`src/rtl/spi_cmd_image_loader_if.sv`:
```
// Byte, image-buffer and inference signals between the SPI front-end, the
// command loader, the image RAM and the BNN core.
interface spi_cmd_image_loader_if #(
  parameter int ADDR_W = 7
) ();
  logic [7:0]        rx_byte;
  logic              byte_valid;
  logic              spi_error;
  logic [7:0]        tx_byte;
  logic              img_wr_en;
  logic [ADDR_W-1:0] img_wr_addr;
  logic [7:0]        img_wr_data;
  logic              img_loaded;
  logic              start_infer;
  logic              infer_busy;
  logic              infer_done;
  logic [3:0]        result_class;

  // The loader is the slave; the surrounding system (SPI, RAM, core) is the master.
  modport slave (
    input  rx_byte, byte_valid, spi_error, infer_busy, infer_done, result_class,
    output tx_byte, img_wr_en, img_wr_addr, img_wr_data, img_loaded, start_infer
  );

  modport master (
    output rx_byte, byte_valid, spi_error, infer_busy, infer_done, result_class,
    input  tx_byte, img_wr_en, img_wr_addr, img_wr_data, img_loaded, start_infer
  );
endinterface

```
`src/rtl/spi_cmd_image_loader.sv`:
```
// SPI command parser: decodes load/start/clear opcodes, streams the packed image
// into the buffer and reports status. Define CHECKSUM_EN to require an XOR checksum byte.
module spi_cmd_image_loader #(
  parameter int         IMG_BYTES = 128,
  parameter int         ADDR_W    = 7,
  parameter logic [7:0] CMD_LOAD  = 8'hA1,
  parameter logic [7:0] CMD_START = 8'hA2,
  parameter logic [7:0] CMD_CLEAR = 8'hA3
) (
  input  logic                  clk,
  input  logic                  rst_n,
  spi_cmd_image_loader_if.slave bus
);

  localparam logic [ADDR_W-1:0] LAST_IDX = ADDR_W'(IMG_BYTES - 1);

  typedef enum logic [1:0] {
    IDLE,
`ifdef CHECKSUM_EN
    LOAD,
    LOAD_CSUM
`else
    LOAD
`endif
  } state_e;

  state_e            state_q, state_d;
  logic [ADDR_W-1:0] count_q, count_d;
  logic              bv_prev_q;
  logic              cmd_error_q, cmd_error_d;
  logic              result_valid_q, result_valid_d;
  logic [3:0]        result_q, result_d;
  logic              img_loaded_q, img_loaded_d;
  logic              start_q, start_d;
  logic              wr_en_q, wr_en_d;
  logic [ADDR_W-1:0] wr_addr_q, wr_addr_d;
  logic [7:0]        wr_data_q, wr_data_d;
  logic [7:0]        tx_q;
`ifdef CHECKSUM_EN
  logic [7:0]        csum_q, csum_d;
`endif

  // Only the rising edge of byte_valid delivers a byte.
  logic accept;
  assign accept = bus.byte_valid & ~bv_prev_q;

  always_comb begin
    state_d        = state_q;
    count_d        = count_q;
    cmd_error_d    = cmd_error_q;
    result_valid_d = result_valid_q;
    result_d       = result_q;
    img_loaded_d   = img_loaded_q;
    start_d        = 1'b0;
    wr_en_d        = 1'b0;
    wr_addr_d      = wr_addr_q;
    wr_data_d      = wr_data_q;
`ifdef CHECKSUM_EN
    csum_d         = csum_q;
`endif

    // Evaluated first so an accepted START in the same cycle overrides it.
    if (bus.infer_done) begin
      result_d       = bus.result_class;
      result_valid_d = 1'b1;
    end

    case (state_q)
      IDLE: begin
        if (accept) begin
          if (bus.rx_byte == CMD_LOAD) begin
            if (bus.infer_busy) begin
              cmd_error_d = 1'b1;
            end else begin
              img_loaded_d = 1'b0;
              count_d      = '0;
              state_d      = LOAD;
`ifdef CHECKSUM_EN
              csum_d       = 8'h00;
`endif
            end
          end else if (bus.rx_byte == CMD_START) begin
            if (img_loaded_q && !bus.infer_busy) begin
              start_d        = 1'b1;
              result_valid_d = 1'b0;
            end else begin
              cmd_error_d = 1'b1;
            end
          end else if (bus.rx_byte == CMD_CLEAR) begin
            img_loaded_d   = 1'b0;
            result_valid_d = 1'b0;
            cmd_error_d    = 1'b0;
            count_d        = '0;
          end else begin
            cmd_error_d = 1'b1;
          end
        end
        if (bus.spi_error) cmd_error_d = 1'b1;
      end

      LOAD: begin
        if (bus.spi_error) begin
          img_loaded_d = 1'b0;
          cmd_error_d  = 1'b1;
          count_d      = '0;
          state_d      = IDLE;
        end else if (accept) begin
          wr_en_d   = 1'b1;
          wr_addr_d = count_q;
          wr_data_d = bus.rx_byte;
          count_d   = count_q + 1'b1;
`ifdef CHECKSUM_EN
          csum_d    = csum_q ^ bus.rx_byte;
`endif
          if (count_q == LAST_IDX) begin
            count_d = '0;
`ifdef CHECKSUM_EN
            state_d = LOAD_CSUM;
`else
            img_loaded_d = 1'b1;
            state_d      = IDLE;
`endif
          end
        end
      end

`ifdef CHECKSUM_EN
      LOAD_CSUM: begin
        if (bus.spi_error) begin
          img_loaded_d = 1'b0;
          cmd_error_d  = 1'b1;
          count_d      = '0;
          state_d      = IDLE;
        end else if (accept) begin
          if (bus.rx_byte == csum_q) begin
            img_loaded_d = 1'b1;
          end else begin
            img_loaded_d = 1'b0;
            cmd_error_d  = 1'b1;
          end
          state_d = IDLE;
        end
      end
`endif

      default: state_d = IDLE;
    endcase
  end

  always_ff @(posedge clk or negedge rst_n) begin
    if (!rst_n) begin
      state_q        <= IDLE;
      count_q        <= '0;
      bv_prev_q      <= 1'b0;
      cmd_error_q    <= 1'b0;
      result_valid_q <= 1'b0;
      result_q       <= 4'h0;
      img_loaded_q   <= 1'b0;
      start_q        <= 1'b0;
      wr_en_q        <= 1'b0;
      wr_addr_q      <= '0;
      wr_data_q      <= 8'h00;
      tx_q           <= 8'h00;
`ifdef CHECKSUM_EN
      csum_q         <= 8'h00;
`endif
    end else begin
      state_q        <= state_d;
      count_q        <= count_d;
      bv_prev_q      <= bus.byte_valid;
      cmd_error_q    <= cmd_error_d;
      result_valid_q <= result_valid_d;
      result_q       <= result_d;
      img_loaded_q   <= img_loaded_d;
      start_q        <= start_d;
      wr_en_q        <= wr_en_d;
      wr_addr_q      <= wr_addr_d;
      wr_data_q      <= wr_data_d;
      // Status snapshot lags the flags by one cycle; busy is sampled live.
      tx_q           <= {img_loaded_q, bus.infer_busy, result_valid_q, cmd_error_q, result_q};
`ifdef CHECKSUM_EN
      csum_q         <= csum_d;
`endif
    end
  end

  assign bus.tx_byte     = tx_q;
  assign bus.img_wr_en   = wr_en_q;
  assign bus.img_wr_addr = wr_addr_q;
  assign bus.img_wr_data = wr_data_q;
  assign bus.img_loaded  = img_loaded_q;
  assign bus.start_infer = start_q;

endmodule

```
`src/flat_wrapper.sv`:
```
// flat-port wrapper written by rule: the top's interface ports become plain ports
module spi_cmd_image_loader_flat 
#(
  parameter int         IMG_BYTES = 128,
  parameter int         ADDR_W    = 7,
  parameter logic [7:0] CMD_LOAD  = 8'hA1,
  parameter logic [7:0] CMD_START = 8'hA2,
  parameter logic [7:0] CMD_CLEAR = 8'hA3
)
  (clk, rst_n, bus_rx_byte, bus_byte_valid, bus_spi_error, bus_infer_busy, bus_infer_done, bus_result_class, bus_tx_byte, bus_img_wr_en, bus_img_wr_addr, bus_img_wr_data, bus_img_loaded, bus_start_infer);
  spi_cmd_image_loader_if #(.ADDR_W(ADDR_W)) bus_i ();
  input  logic clk;
  input  logic rst_n;
  input wire logic [$bits(bus_i.rx_byte)-1:0] bus_rx_byte;
  input wire logic [$bits(bus_i.byte_valid)-1:0] bus_byte_valid;
  input wire logic [$bits(bus_i.spi_error)-1:0] bus_spi_error;
  input wire logic [$bits(bus_i.infer_busy)-1:0] bus_infer_busy;
  input wire logic [$bits(bus_i.infer_done)-1:0] bus_infer_done;
  input wire logic [$bits(bus_i.result_class)-1:0] bus_result_class;
  output wire logic [$bits(bus_i.tx_byte)-1:0] bus_tx_byte;
  output wire logic [$bits(bus_i.img_wr_en)-1:0] bus_img_wr_en;
  output wire logic [$bits(bus_i.img_wr_addr)-1:0] bus_img_wr_addr;
  output wire logic [$bits(bus_i.img_wr_data)-1:0] bus_img_wr_data;
  output wire logic [$bits(bus_i.img_loaded)-1:0] bus_img_loaded;
  output wire logic [$bits(bus_i.start_infer)-1:0] bus_start_infer;
  assign bus_i.rx_byte = bus_rx_byte;
  assign bus_i.byte_valid = bus_byte_valid;
  assign bus_i.spi_error = bus_spi_error;
  assign bus_i.infer_busy = bus_infer_busy;
  assign bus_i.infer_done = bus_infer_done;
  assign bus_i.result_class = bus_result_class;
  assign bus_tx_byte = bus_i.tx_byte;
  assign bus_img_wr_en = bus_i.img_wr_en;
  assign bus_img_wr_addr = bus_i.img_wr_addr;
  assign bus_img_wr_data = bus_i.img_wr_data;
  assign bus_img_loaded = bus_i.img_loaded;
  assign bus_start_infer = bus_i.start_infer;
  spi_cmd_image_loader #(.IMG_BYTES(IMG_BYTES), .ADDR_W(ADDR_W), .CMD_LOAD(CMD_LOAD), .CMD_START(CMD_START), .CMD_CLEAR(CMD_CLEAR)) u_core (.clk(clk), .rst_n(rst_n), .bus(bus_i));
endmodule
```
`config.mk`:
```
export PLATFORM = asap7
export DESIGN_NAME = spi_cmd_image_loader_flat
export DESIGN_NICKNAME = d
export VERILOG_FILES = /design/src/rtl/spi_cmd_image_loader_if.sv /design/src/rtl/spi_cmd_image_loader.sv /design/src/flat_wrapper.sv
export SDC_FILE = /design/constraint.sdc
export NUM_CORES = 1
export LEC_CHECK = 0
export ABC_AREA = 1
export ABC_CLOCK_PERIOD_IN_PS = 378
export BUFFER_PORTS_ARGS = -buffer_cell BUFx2_ASAP7_75t_R
export CAP_MARGIN = 20
export CORE_MARGIN = 3
export CORE_UTILIZATION = 55
export CORNER = BC
export DETAILED_ROUTE_END_ITERATION = 12
export PLACE_DENSITY = 0.85
export SLEW_MARGIN = 10
export SYNTH_ARGS = -nofsm -noshare
export SYNTH_HDL_FRONTEND = slang
export SYNTH_SLANG_ARGS = --single-unit
```
`constraint.sdc`:
```
# times in ps, capacitances in fF
create_clock -name clk -period 378 [get_ports clk]
set_clock_uncertainty 5 [all_clocks]
set_input_delay 18.9 -clock clk [delete_from_list [all_inputs] [get_ports clk]]
set_output_delay 18.9 -clock clk [all_outputs]
set_load 0.5 [all_outputs]
```
`asap7_excerpts/config.mk`:
```
# From asap7/config.mk (excerpt)
# A value set with ?= is a default, which the design's own settings replace.
export DONT_USE_CELLS          = *x1p*_ASAP7* *xp*_ASAP7*
export DONT_USE_CELLS          += SDF* ICG*
export IO_PLACER_H             ?= M4
export IO_PLACER_V             ?= M5
export MIN_ROUTING_LAYER       ?= M2
export MIN_CLK_ROUTING_LAYER   ?= M4
export MAX_ROUTING_LAYER       ?= M7
```
`asap7_excerpts/tech.lef`:
```
# From asap7/lef/asap7_tech_1x_201209.lef (excerpt)
LAYER M2
  TYPE ROUTING ;
  DIRECTION HORIZONTAL ;
  WIDTH 0.018 ;
  PITCH 0.045 0.036 ;
END M2
LAYER M3
  TYPE ROUTING ;
  DIRECTION VERTICAL ;
  PITCH 0.036 ;
  WIDTH 0.018 ;
END M3
LAYER M4
  TYPE ROUTING ;
  DIRECTION HORIZONTAL ;
  PITCH 0.048 ;
  WIDTH 0.024 ;
END M4
LAYER M5
  TYPE ROUTING ;
  DIRECTION VERTICAL ;
  PITCH 0.048 ;
  WIDTH 0.024 ;
END M5
LAYER M6
  TYPE ROUTING ;
  DIRECTION HORIZONTAL ;
  PITCH 0.064 ;
  WIDTH 0.032 ;
END M6
LAYER M7
  TYPE ROUTING ;
  DIRECTION VERTICAL ;
  PITCH 0.064 ;
  WIDTH 0.032 ;
  TYPE ROUTING ;
  DIRECTION VERTICAL ;
END M7
# From asap7/lef/asap7sc7p5t_28_R_1x_220121a.lef (excerpt)
SITE asap7sc7p5t
  CLASS CORE ;
  SIZE 0.054 BY 0.270 ;
END asap7sc7p5t
```
`asap7_excerpts/setRC.tcl`:
```
# From asap7/setRC.tcl (excerpt)
# Resistance in kohm and capacitance in fF, per um of wire. Final timing uses extracted values instead.
set_layer_rc -layer M2 -resistance 4.62311E-02 -capacitance 1.84542E-01
set_layer_rc -layer M3 -resistance 3.63251E-02 -capacitance 1.53955E-01
set_layer_rc -layer M4 -resistance 2.03083E-02 -capacitance 1.89434E-01
set_layer_rc -layer M5 -resistance 1.93005E-02 -capacitance 1.71593E-01
set_layer_rc -layer M6 -resistance 1.18619E-02 -capacitance 1.76146E-01
set_layer_rc -layer M7 -resistance 1.25311E-02 -capacitance 1.47030E-01
set_wire_rc -signal -resistance 3.23151E-02 -capacitance 1.73323E-01
set_wire_rc -clock -resistance 5.13971E-02 -capacitance 1.44549E-01
```
`asap7_excerpts/cells.lib`:
```
/* Excerpt of the cell library that the flow read, with its values unchanged. It holds, for a
   selection of cell families, the type with the most total area after synthesis (run 1). It also
   covers part of the worst setup path after layout (run 1). Delay tables are given for some arcs of
   that path. The other tables are samples, cut to their first index points. All files have the
   units and conditions of the first. Everything else is left out. */
/* asap7/lib/NLDM/asap7sc7p5t_INVBUF_RVT_FF_nldm_220122.lib.gz */
library (asap7sc7p5t_INVBUF_RVT_FF_nldm_211120) {
  delay_model : table_lookup;
  capacitive_load_unit (1,ff);
  leakage_power_unit : "1pW";
  time_unit : "1ps";
  voltage_unit : "1V";
  nom_temperature : 0;
  nom_voltage : 0.77;
  operating_conditions (PVT_0P77V_0C) {
    process : 1;
    temperature : 0;
    voltage : 0.77;
  }
  cell (INVx1_ASAP7_75t_R) {
    area : 0.04374;
    leakage_power () {
      value : 32.6162;
    }
    pin (Y) {
      direction : output;
      function : "!A";
    }
    pin (A) {
      direction : input;
      capacitance : 0.683716;
      rise_capacitance : 0.683678;
      fall_capacitance : 0.683716;
    }
  }
}
/* asap7/lib/NLDM/asap7sc7p5t_OA_RVT_FF_nldm_211120.lib.gz */
library (asap7sc7p5t_OA_RVT_FF_nldm_211120) {
  cell (OAI21x1_ASAP7_75t_R) {
    area : 0.11664;
    leakage_power () {
      value : 91.5746;
    }
    pin (Y) {
      direction : output;
      function : "(!A1 * !A2) + (!B)";
    }
    pin (A1) {
      direction : input;
      capacitance : 1.23921;
      rise_capacitance : 1.23921;
      fall_capacitance : 1.22492;
    }
    pin (A2) {
      direction : input;
      capacitance : 1.07892;
      rise_capacitance : 1.07761;
      fall_capacitance : 1.07892;
    }
    pin (B) {
      direction : input;
      capacitance : 1.37889;
      rise_capacitance : 1.37827;
      fall_capacitance : 1.37889;
    }
  }
}
/* asap7/lib/NLDM/asap7sc7p5t_SIMPLE_RVT_FF_nldm_211120.lib.gz */
library (asap7sc7p5t_SIMPLE_RVT_FF_nldm_250407) {
  lu_table_template (delay_template_7x7) {
    variable_1 : input_net_transition;
    variable_2 : total_output_net_capacitance;
  }
  cell (NOR2x1_ASAP7_75t_R) {
    area : 0.08748;
    cell_leakage_power : 45.8729;
    leakage_power () {
      value : 45.8729;
    }
    pin (Y) {
      direction : output;
      function : "(!A * !B)";
      timing () {
        related_pin : "B";
        timing_sense : negative_unate;
        timing_type : combinational;
        cell_rise (delay_template_7x7) {
          index_1 ("5, 10, 20, 40, 80, 160, 320");
          index_2 ("0.72, 1.44, 2.88, 5.76, 11.52, 23.04, 46.08");
          values ( \
            "5.97304, 7.93538, 11.7201, 19.1487, 33.8854, 63.3077, 122.093", \
            "7.35075, 9.4301, 13.2457, 20.7021, 35.4657, 64.9064, 123.721", \
            "9.11875, 11.9025, 16.3684, 23.8618, 38.6546, 68.128, 126.977", \
            "11.4874, 15.1058, 20.9371, 30.0901, 45.1159, 74.5354, 133.43", \
            "14.5919, 19.3293, 27.0275, 39.0425, 57.5385, 87.6138, 146.398", \
            "18.7822, 24.9336, 34.8863, 50.7146, 75.1764, 112.421, 172.605", \
            "24.3169, 32.3296, 45.2711, 65.9873, 98.0907, 147.468, 222.148" \
          );
        }
      }
    }
    pin (A) {
      direction : input;
      capacitance : 1.08944;
      rise_capacitance : 1.05275;
      fall_capacitance : 1.08944;
    }
    pin (B) {
      direction : input;
      capacitance : 1.10419;
      rise_capacitance : 1.10419;
      fall_capacitance : 1.10223;
    }
  }
}
/* asap7/lib/NLDM/asap7sc7p5t_SEQ_RVT_FF_nldm_220123.lib */
library (asap7sc7p5t_SEQ_RVT_FF_nldm_220123) {
  lu_table_template (delay_template_7x7) {
    variable_1 : input_net_transition;
    variable_2 : total_output_net_capacitance;
  }
  power_lut_template (passive_power_template_7x1) {
    variable_1 : input_transition_time;
  }
  cell (DFFASRHQNx1_ASAP7_75t_R) {
    area : 0.37908;
    leakage_power () {
      value : 190.671;
    }
    pin (QN) {
      direction : output;
      function : "IQN";
      timing () {
        related_pin : "CLK";
        timing_sense : non_unate;
        timing_type : rising_edge;
        cell_rise (delay_template_7x7) {
          index_1 ("5, 10, 20, 40, 80, 160, 320");
          index_2 ("0.72, 1.44, 2.88, 5.76, 11.52, 23.04, 46.08");
          values ( \
            "36.9439, 40.4758, 46.3054, 55.9834, 72.4464, 103.23, 163.707", \
            "38.459, 42.001, 47.8334, 57.5094, 74.0094, 104.727, 165.441", \
            "41.1668, 44.7092, 50.5411, 60.2201, 76.7139, 107.432, 168.159", \
            "45.1073, 48.6359, 54.4694, 64.1477, 80.6348, 111.372, 172.001", \
            "50.24, 53.786, 59.6159, 69.2883, 85.7843, 116.456, 177.253", \
            "56.9003, 60.432, 66.263, 75.9417, 92.3965, 123.158, 183.723", \
            "64.9872, 68.507, 74.3301, 83.9773, 100.474, 131.281, 191.669" \
          );
        }
      }
    }
    pin (CLK) {
      direction : input;
      capacitance : 0.503152;
      rise_capacitance : 0.503152;
      fall_capacitance : 0.502958;
      internal_power () {
        when : "(!D * !RESETN * !SETN * !QN)";
        rise_power (passive_power_template_7x1) {
          index_1 ("5, 10");
          values ( \
            "0.3345, 0.32966" \
          );
        }
      }
    }
    pin (D) {
      direction : input;
      capacitance : 0.623429;
      rise_capacitance : 0.623429;
      fall_capacitance : 0.620511;
    }
    pin (RESETN) {
      direction : input;
      capacitance : 0.802909;
      rise_capacitance : 0.802909;
      fall_capacitance : 0.800303;
    }
    pin (SETN) {
      direction : input;
      capacitance : 1.16446;
      rise_capacitance : 1.16211;
      fall_capacitance : 1.16446;
    }
    ff (IQN,IQNN) {
      clear : "!SETN";
      clocked_on : "CLK";
      next_state : "!D";
      preset : "!RESETN";
    }
  }
}
```
---- Yosys cells after proc, flatten, opt, wreduce, memory -nomap -nowiden ----
Index checks and enable logic that the tools add are counted.
word-level totals
  output and inout port bits .............. 26
  bits of input ports ..................... 18
  register bits after elaboration ......... 42
  word-level logic and storage cells ...... 91
cells by class
  $add $sub $neg .......................... 1
  reductions and logical operators ........ 9
  mux-type cells .......................... 49
  equality and inequality tests ........... 17
  bitwise gates (word level) .............. 3
operator list
  cell                                                  number
  2-to-1 mux 7 bit                                      8
  2-to-1 mux 1 bit                                      31
  equality test 8 bit (second input constant)           3
  one-hot mux 7 bit (2 select lines)                    1
  2-to-1 mux 2 bit                                      6
  != test 3 x 2 -> 1 bit (second input constant)        4
  AND reduction 5 bit                                   2
  adder 7 x 1 -> 7 bit (second input constant)          1
  equality test 7 bit (second input constant)           1
  AND reduction 7 bit                                   1
  AND reduction 6 bit                                   1
  != test 5 x 4 -> 1 bit (second input constant)        1
  != test 2 x 1 -> 1 bit (second input constant)        2
  != test 2 bit (second input constant)                 2
  != test 4 bit (second input constant)                 1
  one-hot mux 1 bit (2 select lines)                    2
  one-hot mux 2 bit (2 select lines)                    1
  != test 3 x 1 -> 1 bit (second input constant)        1
  != test 3 bit (second input constant)                 1
  AND reduction 3 bit                                   1
  equality test 2 x 1 -> 1 bit (second input constant)  1
  logical NOT 2 bit                                     1
  NOT 1 bit                                             2
  nonzero test 2 bit                                    1
  3 further kinds                                       3

---- Depth between registers and ports, before layout ----
Gate-level depths: netlist (run 1).
  word-level depth ........................ 8
  mapped depth ............................ 8
  mapped depth without buffers ............ 8

---- Worst setup path before layout (run 1) ----
Ideal clock, no wire load.
  path kind ............................... register -> register
  from .................................... register u_core.count_q[1]
  to ...................................... register u_core.count_q[2]
  period minus slack after synthesis ...... 189.3 ps
  buffers on the path ..................... 0
  setup slack ............................. 188.7 ps
  data required time ...................... 357.8 ps
  stages on the path, launching flop included .. 9
  arrival ................................. 169.1 ps
  cell sequence ........................... DFFASRHQNx1 -> NOR2x2 -> NAND2x2 -> NOR2x1 -> NAND2x1 -> OAI21x1 -> INVx1 -> NAND2x1 -> OAI21x1
between the ends
  longest elaborated chain between the ends .. 5
  elaborated cells on any way between the ends .. 6
  those cells by class .................... add/sub: 1; eq/ne: 1; mux: 4
RTL lines
  item                                                                RTL line                                                  text
  from (decl)                                                         spi_cmd_image_loader.sv:28                                logic [ADDR_W-1:0] count_q, count_d;
  from (signal assigned)                                              spi_cmd_image_loader.sv:169                               count_q <= count_d;
  adder 7 x 1 -> 7 bit / equality test 7 bit (equally long branches)  spi_cmd_image_loader.sv:111, spi_cmd_image_loader.sv:115
  2-to-1 mux 7 bit *                                                  spi_cmd_image_loader.sv:115                               if (count_q == LAST_IDX) begin
  2-to-1 mux 7 bit *                                                  spi_cmd_image_loader.sv:107                               end else if (accept) begin
  2-to-1 mux 7 bit *                                                  spi_cmd_image_loader.sv:102                               if (bus.spi_error) begin
  one-hot mux 7 bit (2 select lines) *                                spi_cmd_image_loader.sv:68                                case (state_q)
Mark *: on every way between the ends. The rest lies on a longest branch, timed or not. The select of a mux whose other input is x is not followed.
A chain may end at the register's enable or synchronous reset.

---- Worst setup path in the final report (run 1) ----
  from .................................... register u_core.state_q[0]
  to ...................................... register u_core.wr_data_q[2] (netlist: u_core.bus.img_wr_data[2])
between the ends
  longest elaborated chain between the ends .. 2
RTL lines
  item                           RTL line                     text
  from (decl)                    spi_cmd_image_loader.sv:27   state_e state_q, state_d;
  from (signal assigned)         spi_cmd_image_loader.sv:168  state_q <= state_d;
  equality test 2 x 1 -> 1 bit   spi_cmd_image_loader.sv:68
  AND reduction 3 bit (no line)  --
  to (signal assigned)           spi_cmd_image_loader.sv:178  wr_data_q <= wr_data_d;
  to (decl)                      spi_cmd_image_loader.sv:37   logic [7:0] wr_data_q, wr_data_d;
Every way passes these cells.

---- The excerpt's cells in the synthesized netlist (run 1) ----
instances and area
  cell type                      number  area of all instances (sq um)
  DFFASRHQNx1                    41      15.542
  NOR2x1                         31      2.712
  OAI21x1                        19      2.216
  INVx1                          44      1.925
  types not in the excerpt (18)  70      7.042
  all cells                      205     29.437

---- Worst setup path after layout (run 1), arc by arc ----
Loads are pin plus wire capacitance. Wire resistance can move a delay away from a plain table lookup.
start of the path
  path kind ............................... register -> register
  launch clock arrival .................... 38.4 ps
arcs
  cell type    arc      transitions  input wire delay (ps)  input slew (ps)  load capacitance (fF)  cell delay (ps)  arrival at the output (ps)
  DFFASRHQNx1  CLK->QN  rise->rise   0.0                    24.8             6.38                   62.6             101.1
  NOR2x1       B->Y     rise->fall   0.9                    48.5             4.76                   27.0             128.9
  INVx1        A->Y     fall->rise   0.3                    35.8             1.89                   16.3             145.6
  NOR2x1       B->Y     rise->fall   0.1                    20.4             14.49                  41.1             186.8
  BUFx3        A->Y     fall->fall   2.6                    83.1             16.26                  40.4             229.9
  NOR2x1       B->Y     fall->rise   3.5                    35.7             0.72                   11.0             244.3
  AO21x1       B->Y     rise->rise   0.0                    13.9             0.75                   12.7             257.1
at the end point
  arrival ................................. 257.1 ps
  data required time ...................... 399.6 ps
  setup slack ............................. 142.4 ps

==> metrics.md, run 1 <==
| Metric | Value |
|---|---|
| CP arrival | `257 ps` |
| Final GP Congestion | `slightly above 0.5` |
| Chip Width | `approximately 13 um` |
| CTS root buf | `BUFx2` |
| Setup-failing EPs final | `0` |
| Max Cap Violations | `0` |
| CP required | `roughly 400 ps` |
| Max stage delay on crit path | `63 ps` |
| First-pass GRT wire length | `between 900 and 1000 um` |
| Final Cycle Share | `approximately 62%` |
| Die area | `~180 um^2` |
| Worst-path cell chain | `NOR2x1 > INVx1 > NOR2x1 > BUFx3 > NOR2x1 > AO21x1` |
| Min cycle time layout | `around 240 ps` |
| Global route overflow | `0` |
| CP max stage cell | `DFFASRHQNx1` |
| Top post-synthesis cells by area | `DFFASRHQNx1, NOR2x1, OAI21x1` |
| Post-Layout Cell Count | `377` |
| Final core utilization | `between 70% and 80%` |
| Clock sink total | `41` |
| Most frequent cell on the critical path | `NOR2x1` |
| Max Freq | `between 4000 and 5000 MHz` |
| Synth top cells by count | `INVx1, DFFASRHQNx1, NOR2x1` |
| Min-Delay Path Depth | `3` |
| Ys async rst share | `100%` |
| # port buffers | `43` |
| Hold_sp | `bus_infer_busy` |
| Setup TNS | `0 ps` |
| Largest net degree at the start of global routing | `between 40 and 50` |
| N_diodes | `0` |
| Max Slew Vio Count | `0` |
| P&R area growth vs syn | `31.2%` |
| CTS Buffer Depth | `2` |
| # IOs | `44` |
| CP Capture Type | `flip-flop` |
| Synth top area share | `between 50% and 60%` |
| Seq cells post-synth | `41` |
| Die Height | `around 13 um` |
| Worst-Margin Slew | `134 ps` |
| Top FF cell, synth | `DFFASRHQNx1` |
| Vias after detailed routing | `about 2,000` |
| Syn_area_per_cell | `0.144 um^2` |
| R2r setup slk | `around 140 ps` |
| Cell Pwr Density | `9970 nW/um^2` |
| Worst hold path endpoint | `u_core.bus.tx_byte[6]` |
| Avg WL per Cell | `~1.7 um` |
| RSZ-0062 raised after global routing | `no` |
| Slew Limit Headroom | `between 50 and 60%` |
| Placed Cells | `336` |
| FF-to-FF End | `u_core.bus.img_wr_data[2]` |
| Status | `completed` |
| DR iter-0 viols | `25` |
| CTS tree | `done` |
| # rows | `26` |
| GR Util All Layers | `around 4.4%` |
| Leakage | `between 0.015 and 0.02 uW` |
| Synth Cell Area | `between 20 and 30 um^2` |
| Number of global-route vias before repair | `2,018` |
| Leading area contributor after synthesis | `DFFASRHQNx1` |
| Final Hold Vio Count | `0` |
| TritonCTS buffer count | `5` |
| Share of cells above drive strength 1 | `31.4%` |
| Nets | `roughly 340` |
| Reg-to-Reg Start | `u_core.state_q[0]` |
| Core footprint | `slightly above 50 um^2` |
| Yosys Warn Count | `1` |
| Initial core utilization | `between 50 and 60%` |
| H-tree Lvls | `2` |
| Crit Path Class | `flip-flop to flip-flop` |
| VDD IR max | `2.14 mV` |
| Post-Route WL | `about 630 um` |
| Synth unique cells | `22` |
| Drt first pass iters | `4` |
| Sequential-to-total area share from yosys stat | `52.8%` |
| Worst skew pair latency | `just under 40 ps` |
| Worst hold path class | `input port to flip-flop` |
| Top-count cell post-synth | `INVx1` |
| HPWL after detailed placement | `between 400 and 500 um` |
| Via-per-instance ratio | `between 5 and 6` |
| Setup WS post-layout | `about 140 ps` |
| Layout fillers | `between 200 and 300` |
| Critical Path Fanout Max | `17` |
| Post-Synthesis Cells | `205` |
| Final ANT Viol Nets | `0` |
| # DRC | `0` |
| CP startpoint kind | `flip-flop` |
| Clock Pin Slew Worst Setup and Hold Paths | `between 20 and 25 ps` |
| Worst slack at placement | `about 150 ps` |
| Reg2reg path depth | `6` |
## layer usage
metal	up-vias	share of wire (%)	track usage, %	routed length (um)
M1	809	-	-	-
M2	1080	34	8.54	215
M3	120	49	8.85	309
M4	28	8.9	1.66	56
M5	0	7.0	2.23	44
M6	0	0	0	0
M7	-	0	0	0
## cell families after synthesis
group           after synthesis  synth area share, %
other cells                   1                0.149
compound gates               43                 15.4
flops                        41                 52.8
buf+inv                      52                 8.52
xor+xnor                      4                 2.18
simple gates                 64                 21.0
## worst max-delay path by stage
stage                       from                   endpoint  slack (ps)  cells past startpoint
2_1_floorplan  u_core.count_q[1]          u_core.count_q[2]         189                      8
3_3_place_gp   u_core.state_q[0]  u_core.bus.img_wr_data[3]         153                      6
3_5_place_dp   u_core.state_q[0]  u_core.bus.img_wr_data[7]         149                      6
4_1_cts        u_core.state_q[0]  u_core.bus.img_wr_data[1]         146                      6
5_1_grt        u_core.state_q[0]  u_core.bus.img_wr_data[6]         132                      6
6_report       u_core.state_q[0]  u_core.bus.img_wr_data[2]         142                      6
## per-stage QoR
step,power [uW],cell area [um^2],hold WS (ps)
finish,385,38.6,3.04
global placement,293,35.5,17.7
global route,399,38.6,0.855
detailed placement,295,35.5,17.7
floorplan,251,31.2,-3.00
CTS,387,38.5,0.207
## worst max-delay path: cells and delay by family, from the launching register on
kind	cells	cell delay, ps
buffers and inverters	2	57
AND/OR/NAND/NOR	3	79
AO/OA/AOI/OAI	1	13
flip-flops	1	63
## cell usage in the layout (no fill, tap or decap), types with 4 or more instances in the layout
master and instances:
DFFASRHQNx1 41, BUFx2 82, OAI21x1 19, INVx1 44, TIEHIx1 41, NOR2x1 31, NAND2x1 20, NOR2x2 4
XOR2x2 4, AO21x1 18
## where the power goes
| group | total, uW | internal, uW | switching [uW] |
|---|---|---|---|
| Clock | 86.5 | 34.6 | 51.9 |
| Sequential | 193 | 171 | 22.7 |
| Combinational | 105 | 57.1 | 47.8 |
## timing repair
item	4_1_cts	5_1_grt
resized for setup	0	0
hold buffers	32	1
setup buffers	0	0
endpoints found under the hold margin	51	1
## registers in the layout, summed over array words and instances, names as in the netlist, 4 cells and up
name / count
u_core.count_q: 7
u_core.bus.img_wr_addr: 7
u_core.bus.img_wr_data: 8
u_core.result_q: 4
u_core.bus.tx_byte: 8
## area by class of cell
| cell class | instances | area, um^2 | share of cell area, % |
|---|---|---|---|
| clock buffer | 7 | 0.612 | 1.59 |
| clock inverter | 1 | 0.0729 | 0.189 |
| inverter | 47 | 2.11 | 5.47 |
| multi-input combinational | 111 | 11.3 | 29.4 |
| sequential | 41 | 15.5 | 40.2 |
| tap | 52 | 1.52 | 3.93 |
| tie | 41 | 1.79 | 4.64 |
| timing repair buffer | 77 | 5.63 | 14.6 |
Note: power is estimated with default switching activity, not from simulation.
==> run 2, diff against run 1 <==
--- a/config.mk
+++ b/config.mk
@@ -6,7 +6,7 @@
 export NUM_CORES = 1
 export LEC_CHECK = 0
 export ABC_AREA = 1
-export ABC_CLOCK_PERIOD_IN_PS = 378
+export ABC_CLOCK_PERIOD_IN_PS = 230
 export BUFFER_PORTS_ARGS = -buffer_cell BUFx2_ASAP7_75t_R
 export CAP_MARGIN = 20
 export CORE_MARGIN = 3
==> constraint.sdc (replaced) <==
# times in ps, capacitances in fF
create_clock -name clk -period 230 [get_ports clk]
set_clock_uncertainty 5 [all_clocks]
set_input_delay 11.5 -clock clk [delete_from_list [all_inputs] [get_ports clk]]
set_output_delay 11.5 -clock clk [all_outputs]
set_load 0.5 [all_outputs]
==> run 2 against run 1 <==
  * Clock power rose by 110%
  * Fmax rose by 13%
  * Utilization rose by 1.7 points
  * Total power rose by 74%
  * Clock-buffer cell count rose by 1
  * Hold slack got worse by 0.20 ps
  * Flip-flop and latch count did not move
  * Critical endpoint is now u_core.count_q[4]
  * Largest cell class unchanged
==> metrics.md, run 2 (synthesized netlist as in run 1, its figures left out) <==
| Metric | Value |
|---|---|
| Status | `completed (unchanged)` |
| Final Hold Vio Count | `0 (unchanged)` |
| Initial core utilization | `57.5% (unchanged)` |
| Max Slew Vio Count | `0 (unchanged)` |
| CP required | `251 ps (was 400 ps)` |
| Setup-failing EPs final | `0 (unchanged)` |
| Worst hold path class | `input port to flip-flop (unchanged)` |
| Die area | `177 um^2 (unchanged)` |
| Commonest non-fill, non-tap cell in the layout | `BUFx2 (unchanged)` |
| # DRC | `0 (unchanged)` |
| CP arrival | `229 ps (was 257 ps)` |
| Leakage | `0.0184 uW (was 0.0176 uW)` |
| # port buffers | `43 (unchanged)` |
| Post-Layout Cell Count | `385 (was 377)` |
| Placed Cells | `337 (was 336)` |
| N_diodes | `0 (unchanged)` |
| Via-per-instance ratio | `5.34 (was 5.40)` |
| Share of cells above drive strength 1 | `33.0% (was 31.4%)` |
| Sw Ratio | `29.9% (was 31.8%)` |
| M3 wire length | `285 um (was 309 um)` |
| Final GP Congestion | `0.512 (was 0.518)` |
| Die Height | `13.3 um (unchanged)` |
| Final Cycle Share | `90.5% (was 62.3%)` |
| Largest net degree at the start of global routing | `41 (was 42)` |
| GR Util All Layers | `4.22% (was 4.37%)` |
| Slew Limit Headroom | `58.9% (was 58.0%)` |
| Core footprint | `51.2 um^2 (unchanged)` |
| Post-Route WL | `593 um (was 626 um)` |
| Logic pwr share | `26.0% (was 27.2%)` |
| Int Pwr | `470 uW (was 262 uW)` |
| H-tree Lvls | `2 (unchanged)` |
| Psw | `200 uW (was 122 uW)` |
| VDD IR max | `4.73 mV (was 2.14 mV)` |
| Clock Pin Slew Worst Setup and Hold Paths | `26 ps (was 25 ps)` |
| DRT M2 WL | `204 um (was 215 um)` |
| Worst skew pair latency | `39 ps (was 40 ps)` |
| Layout fillers | `241 (was 257)` |
| Min cycle time layout | `208 ps (was 236 ps)` |
| Worst-Margin Slew | `131 ps (was 134 ps)` |
| Nets | `350 (was 342)` |
| Crit Path Class | `flip-flop to flip-flop (unchanged)` |
| Number of global-route vias before repair | `2,014 (was 2,018)` |
| CTS Buffer Depth | `2 (unchanged)` |
| DR iter-0 viols | `55 (was 25)` |
| RSZ-0062 raised after global routing | `no (unchanged)` |
| CTS tree | `done (unchanged)` |
| Most frequent cells in the layout | `BUFx2, INVx1, DFFASRHQNx1, TIEHIx1, NOR2x1 (unchanged)` |
| TritonCTS buffer count | `5 (unchanged)` |
| # IOs | `44 (unchanged)` |
| Final ANT Viol Nets | `0 (unchanged)` |
| Clock sink total | `41 (unchanged)` |
| Cell Pwr Density | `17,000 nW/um^2 (was 9970 nW/um^2)` |
| Drt first pass iters | `3 (was 4)` |
| Clock share of power | `26.7% (was 22.5%)` |
| Setup TNS | `0 ps (unchanged)` |
| P&R area growth vs syn | `34.2% (was 31.2%)` |
| # rows | `26 (unchanged)` |
| M4 WL | `60 um (was 56 um)` |
| Sequential fraction of design power | `47.4% (was 50.3%)` |
| CP Capture Type | `flip-flop (unchanged)` |
| Critical Path Fanout Max | `5 (was 17)` |
| CP startpoint kind | `flip-flop (unchanged)` |
| Max Cap Violations | `0 (unchanged)` |
| Avg WL per Cell | `1.54 um (was 1.66 um)` |
| First-pass GRT wire length | `971 um (was 998 um)` |
| Chip Width | `13.3 um (unchanged)` |
| Vias after detailed routing | `2,056 (was 2,037)` |
| Global route overflow | `0 (unchanged)` |
| CTS root buf | `BUFx2 (unchanged)` |
| HPWL after detailed placement | `452 um (was 464 um)` |
| Max Freq | `4800 MHz (was 4250 MHz)` |
run 2: worst paths after layout:
kind	depth (start not counted)	start	slack, ps	end
worst min register to register	1	u_core.result_valid_q	29	u_core.bus.tx_byte[5]
worst min-delay path	4	bus_byte_valid	3	u_core.bv_prev_q
max in group asynchronous	4	rst_n	159	u_core.bus.img_wr_data[4]
worst max register to register	8	u_core.count_q[1]	22	u_core.count_q[4]
min in group asynchronous	3	rst_n	7	u_core.bus.img_wr_data[6]
worst max-delay path	8	u_core.count_q[1]	22	u_core.count_q[4]
run 2: per-layer routing:
layer / up-vias / GRT usage (%) / part of all wire (%)
M2: 1086 / 8.55 / 34
M1: 825 / - / -
M5: 0 / 2.09 / 7.1
M6: 0 / 0 / 0
M7: - / 0 / 0
M4: 33 / 2.04 / 10
M3: 112 / 8.01 / 48
run 2: what timing repair did:
item                                   in CTS  in global routing
setup buffers                               0                  0
hold buffers                               40                  0
resized for setup                           0                  0
endpoints found under the hold margin      60                  0
run 2: area by class of cell:
cell class                 count  area [um^2]  area share [%]
clock buffer                   8        0.904            2.29
sequential                    41         15.5            39.4
inverter                      47         2.11            5.35
tap                           52         1.52            3.84
timing repair buffer          85         6.28            15.9
tie                           41         1.79            4.54
multi-input combinational    111         11.3            28.7
run 2: stage by stage:
step	hold WS [ps]	utilization [%]	power, uW	worst slack [ps]	cell area, um^2
2_1_floorplan	-10.4	-	413	40.7	31.2
3_3_place_gp	10.3	69.7	481	34.5	35.7
3_5_place_dp	10.5	69.7	485	27.2	35.7
4_1_cts	1.72	77.2	675	22.7	39.5
5_1_grt	0.297	77.2	697	16.3	39.5
6_report	2.85	77.2	670	21.8	39.5
run 2: power groups by stage:
stage	Combinational [uW]	Sequential [uW]	Clock, uW
finish	174	317	179
floorplan	93.0	320	0
detailed placement	161	324	0
global route	188	320	189
global placement	159	322	0
CTS	178	317	181
run 2: critical path: stages (launching register included):
cell	delay, ps
DFFASRHQNx1	60
NOR2x2	22
NAND2x2	15
NOR2x1	13
NAND2x1	16
OAI21x1	14
INVx1	26
NAND2x1	12
OAI21x1	10
==> run 3, diff against run 2 <==
--- a/config.mk
+++ b/config.mk
@@ -5,7 +5,6 @@
 export SDC_FILE = /design/constraint.sdc
 export NUM_CORES = 1
 export LEC_CHECK = 0
-export ABC_AREA = 1
 export ABC_CLOCK_PERIOD_IN_PS = 230
 export BUFFER_PORTS_ARGS = -buffer_cell BUFx2_ASAP7_75t_R
 export CAP_MARGIN = 20
@@ -13,7 +12,7 @@
 export CORE_UTILIZATION = 55
 export CORNER = BC
 export DETAILED_ROUTE_END_ITERATION = 12
-export PLACE_DENSITY = 0.85
+export PLACE_DENSITY = 0.86
 export SLEW_MARGIN = 10
 export SYNTH_ARGS = -nofsm -noshare
 export SYNTH_HDL_FRONTEND = slang
==> run 3 against run 2 <==
  * Hold slack got worse by 1.6 ps
  * Final cell count decreased by 6.5%
  * Die area decreased by 4.5%
  * First-iteration DRC count increased by 89%
  * Critical path type unchanged
  * Via count decreased by 1.6%
  * Design area decreased by 7.3%
  * Routed wire length increased by 3.5%
==> metrics.md, run 3 <==
| Metric | Value |
|---|---|
| Status | `completed (unchanged)` |
| Chip Width | `13.0 um (was 13.3 um)` |
| N_diodes | `0 (unchanged)` |
| Die Height | `13.0 um (was 13.3 um)` |
| Max Cap Violations | `0 (unchanged)` |
| Top-count cell post-synth | `INVx1 (unchanged)` |
| Number of global-route vias before repair | `1,913 (was 2,014)` |
| Share of cells above drive strength 1 | `36.5% (was 33.0%)` |
| Largest family of logic cells by synthesized area | `compound AO/OA/AOI/OAI gates (was simple AND/OR/NAND/NOR gates)` |
| Setup-failing EPs final | `0 (unchanged)` |
| Top FF cell, synth | `DFFASRHQNx1 (unchanged)` |
| Top post-synthesis cells by area | `DFFASRHQNx1, AO21x1, INVx1 (was DFFASRHQNx1, NOR2x1, OAI21x1)` |
| Critical Path Fanout Max | `20 (was 5)` |
| TritonCTS buffer count | `5 (unchanged)` |
| Global route overflow | `0 (unchanged)` |
| Crit Path Class | `flip-flop to flip-flop (unchanged)` |
| H-tree Lvls | `2 (unchanged)` |
| Post-synthesis adder-cell area fraction | `0% (unchanged)` |
| Worst skew pair latency | `39 ps (about the same)` |
| Avg WL per Cell | `1.71 um (was 1.54 um)` |
| Seq cells post-synth | `41 (unchanged)` |
| Final Hold Vio Count | `0 (unchanged)` |
| M3 Use GR | `8.59% (was 8.01%)` |
| Leading area contributor after synthesis | `DFFASRHQNx1 (unchanged)` |
| Post-Route WL | `614 um (was 593 um)` |
| Final ANT Viol Nets | `0 (unchanged)` |
| HPWL after detailed placement | `430 um (was 452 um)` |
| Leakage | `0.0167 uW (was 0.0184 uW)` |
| CTS root buf | `BUFx2 (unchanged)` |
| DR iter-0 viols | `104 (was 55)` |
| # IOs | `44 (unchanged)` |
| P&R area growth vs syn | `35.5% (was 34.2%)` |
| CP arrival | `215 ps (was 229 ps)` |
| Ys async rst share | `100% (unchanged)` |
| CP Capture Type | `flip-flop (unchanged)` |
| Most frequent cells in the layout | `BUFx2, INVx1, DFFASRHQNx1, TIEHIx1, AO21x1 (was BUFx2, INVx1, DFFASRHQNx1, TIEHIx1, NOR2x1)` |
| Max Slew Vio Count | `0 (unchanged)` |
| M2 GRT Util | `9.01% (was 8.55%)` |
| Simple-gate area share of the yosys netlist | `14.7% (was 21.0%)` |
| Clock sink total | `41 (unchanged)` |
| Drt first pass iters | `2 (was 3)` |
| Synth unique cells | `28 (was 22)` |
| Synth Cell Area | `27.0 um^2 (was 29.4 um^2)` |
| CP required | `252 ps (was 251 ps)` |
| GR peak layer | `M2 (unchanged)` |
| Core footprint | `47.0 um^2 (was 51.2 um^2)` |
| Nets | `327 (was 350)` |
| Initial core utilization | `57.5% (about the same)` |
| CTS Buffer Depth | `2 (unchanged)` |
| Slew Limit Headroom | `59.0% (was 58.9%)` |
| Max Freq | `5170 MHz (was 4800 MHz)` |
| Post-CTS Repair Setup Buffers | `0 (unchanged)` |
| Cts hold-fix bufs | `36 (was 40)` |
| Synth top area share | `57.5% (was 52.8%)` |
| Min cycle time layout | `194 ps (was 208 ps)` |
| Worst-Margin Slew | `131 ps (about the same)` |
| Xor/xnor cell area share of the yosys netlist | `0% (was 2.18%)` |
| Largest net degree at the start of global routing | `42 (was 41)` |
| Hold Worst Slack | `1.28 ps (was 2.85 ps)` |
| First-pass GRT wire length | `974 um (was 971 um)` |
| R2r setup slk | `36 ps (was 22 ps)` |
| # rows | `25 (was 26)` |
| Final Cycle Share | `84.2% (was 90.5%)` |
| Final GP Congestion | `0.501 (was 0.512)` |
| Worst hold path class | `input port to flip-flop (unchanged)` |
| Sequential-to-total area share from yosys stat | `57.5% (was 52.8%)` |
| Layout fillers | `222 (was 241)` |
| # port buffers | `43 (unchanged)` |
| Yosys Warn Count | `1 (unchanged)` |
| Die area | `169 um^2 (was 177 um^2)` |
| Vias after detailed routing | `2,023 (was 2,056)` |
| Cell Pwr Density | `17,200 nW/um^2 (was 17,000 nW/um^2)` |
| Commonest non-fill, non-tap cell in the layout | `BUFx2 (unchanged)` |
| Compound-gate portion of the synthesized area | `17.7% (was 15.4%)` |
| # DRC | `0 (unchanged)` |
| Synth top cells by count | `INVx1, DFFASRHQNx1, AO21x1 (was INVx1, DFFASRHQNx1, NOR2x1)` |
| VDD IR max | `3.95 mV (was 4.73 mV)` |
| Syn_area_per_cell | `0.146 um^2 (was 0.144 um^2)` |
| Via-per-instance ratio | `5.62 (was 5.34)` |
| CTS tree | `done (unchanged)` |
| RSZ-0062 raised after global routing | `no (unchanged)` |
| CP startpoint kind | `flip-flop (unchanged)` |
| Post-CTS sizing | `0 (unchanged)` |
| Setup TNS | `0 ps (unchanged)` |
| Post-Synthesis Cells | `185 (was 205)` |
| M4 Use GR | `2.90% (was 2.04%)` |
| Clock Pin Slew Worst Setup and Hold Paths | `26 ps (about the same)` |
| GR Util All Layers | `4.55% (was 4.22%)` |
==> run 3: path summary, 6_finish.rpt <==
path	start	endpoint	depth (start not counted)
max in group asynchronous	rst_n	u_core.result_q[3]	3
worst min register to register	u_core.result_valid_q	u_core.bus.tx_byte[5]	1
worst min-delay path	bus_rx_byte[4]	u_core.bus.img_wr_data[4]	4
worst max-delay path	u_core.bv_prev_q	u_core.count_q[6]	5
min in group asynchronous	rst_n	u_core.bus.img_wr_addr[3]	3
worst max register to register	u_core.bv_prev_q	u_core.count_q[6]	5
==> run 3: layout make-up <==
class,instances,area (um^2),share of cell area (%)
sequential,41,15.5,42.4
multi-input combinational,90,8.78,24.0
timing repair buffer,82,5.99,16.4
inverter,48,2.11,5.77
tie,41,1.79,4.90
tap,50,1.46,3.98
clock buffer,8,0.948,2.59
==> run 3: cell families (layout without fill, tap and decap cells) <==
family / after synthesis / after routing
buf+inv: 53 / 138
compound gates: 49 / 49
flops: 41 / 41
simple gates: 41 / 41
other cells: 1 / 41
==> run 3: through the flow <==
stage	cells	total power (uW)	setup slack (ps)	cell area (um^2)	utilization, %
2_1_floorplan	225	376	56.0	28.8	-
3_3_place_gp	314	438	43.0	32.9	70.0
3_5_place_dp	314	441	41.1	32.9	70.0
4_1_cts	358	634	37.0	36.5	77.6
5_1_grt	360	655	31.1	36.6	77.9
6_report	360	631	36.4	36.6	77.9
==> run 3: routing by layer <==
metal	share of wire (%)	wire length (um)
M7	0	0
M6	0	0
M5	5.0	31
M4	16	96
M3	46	282
M2	33	203
==> run 3: critical path, stage by stage, from the launching register on <==
cell	delay, ps
DFFASRHQNx1	48
AND2x4	27
OA211x2	32
AOI21x1	30
AO21x1	18
AO32x2	20
==> run 3: report_power, final <==
part | switching (uW) | internal [uW]
clock network | 84.6 | 97.7
logic | 72.9 | 89.2
registers | 25.1 | 261
total | 183 | 448
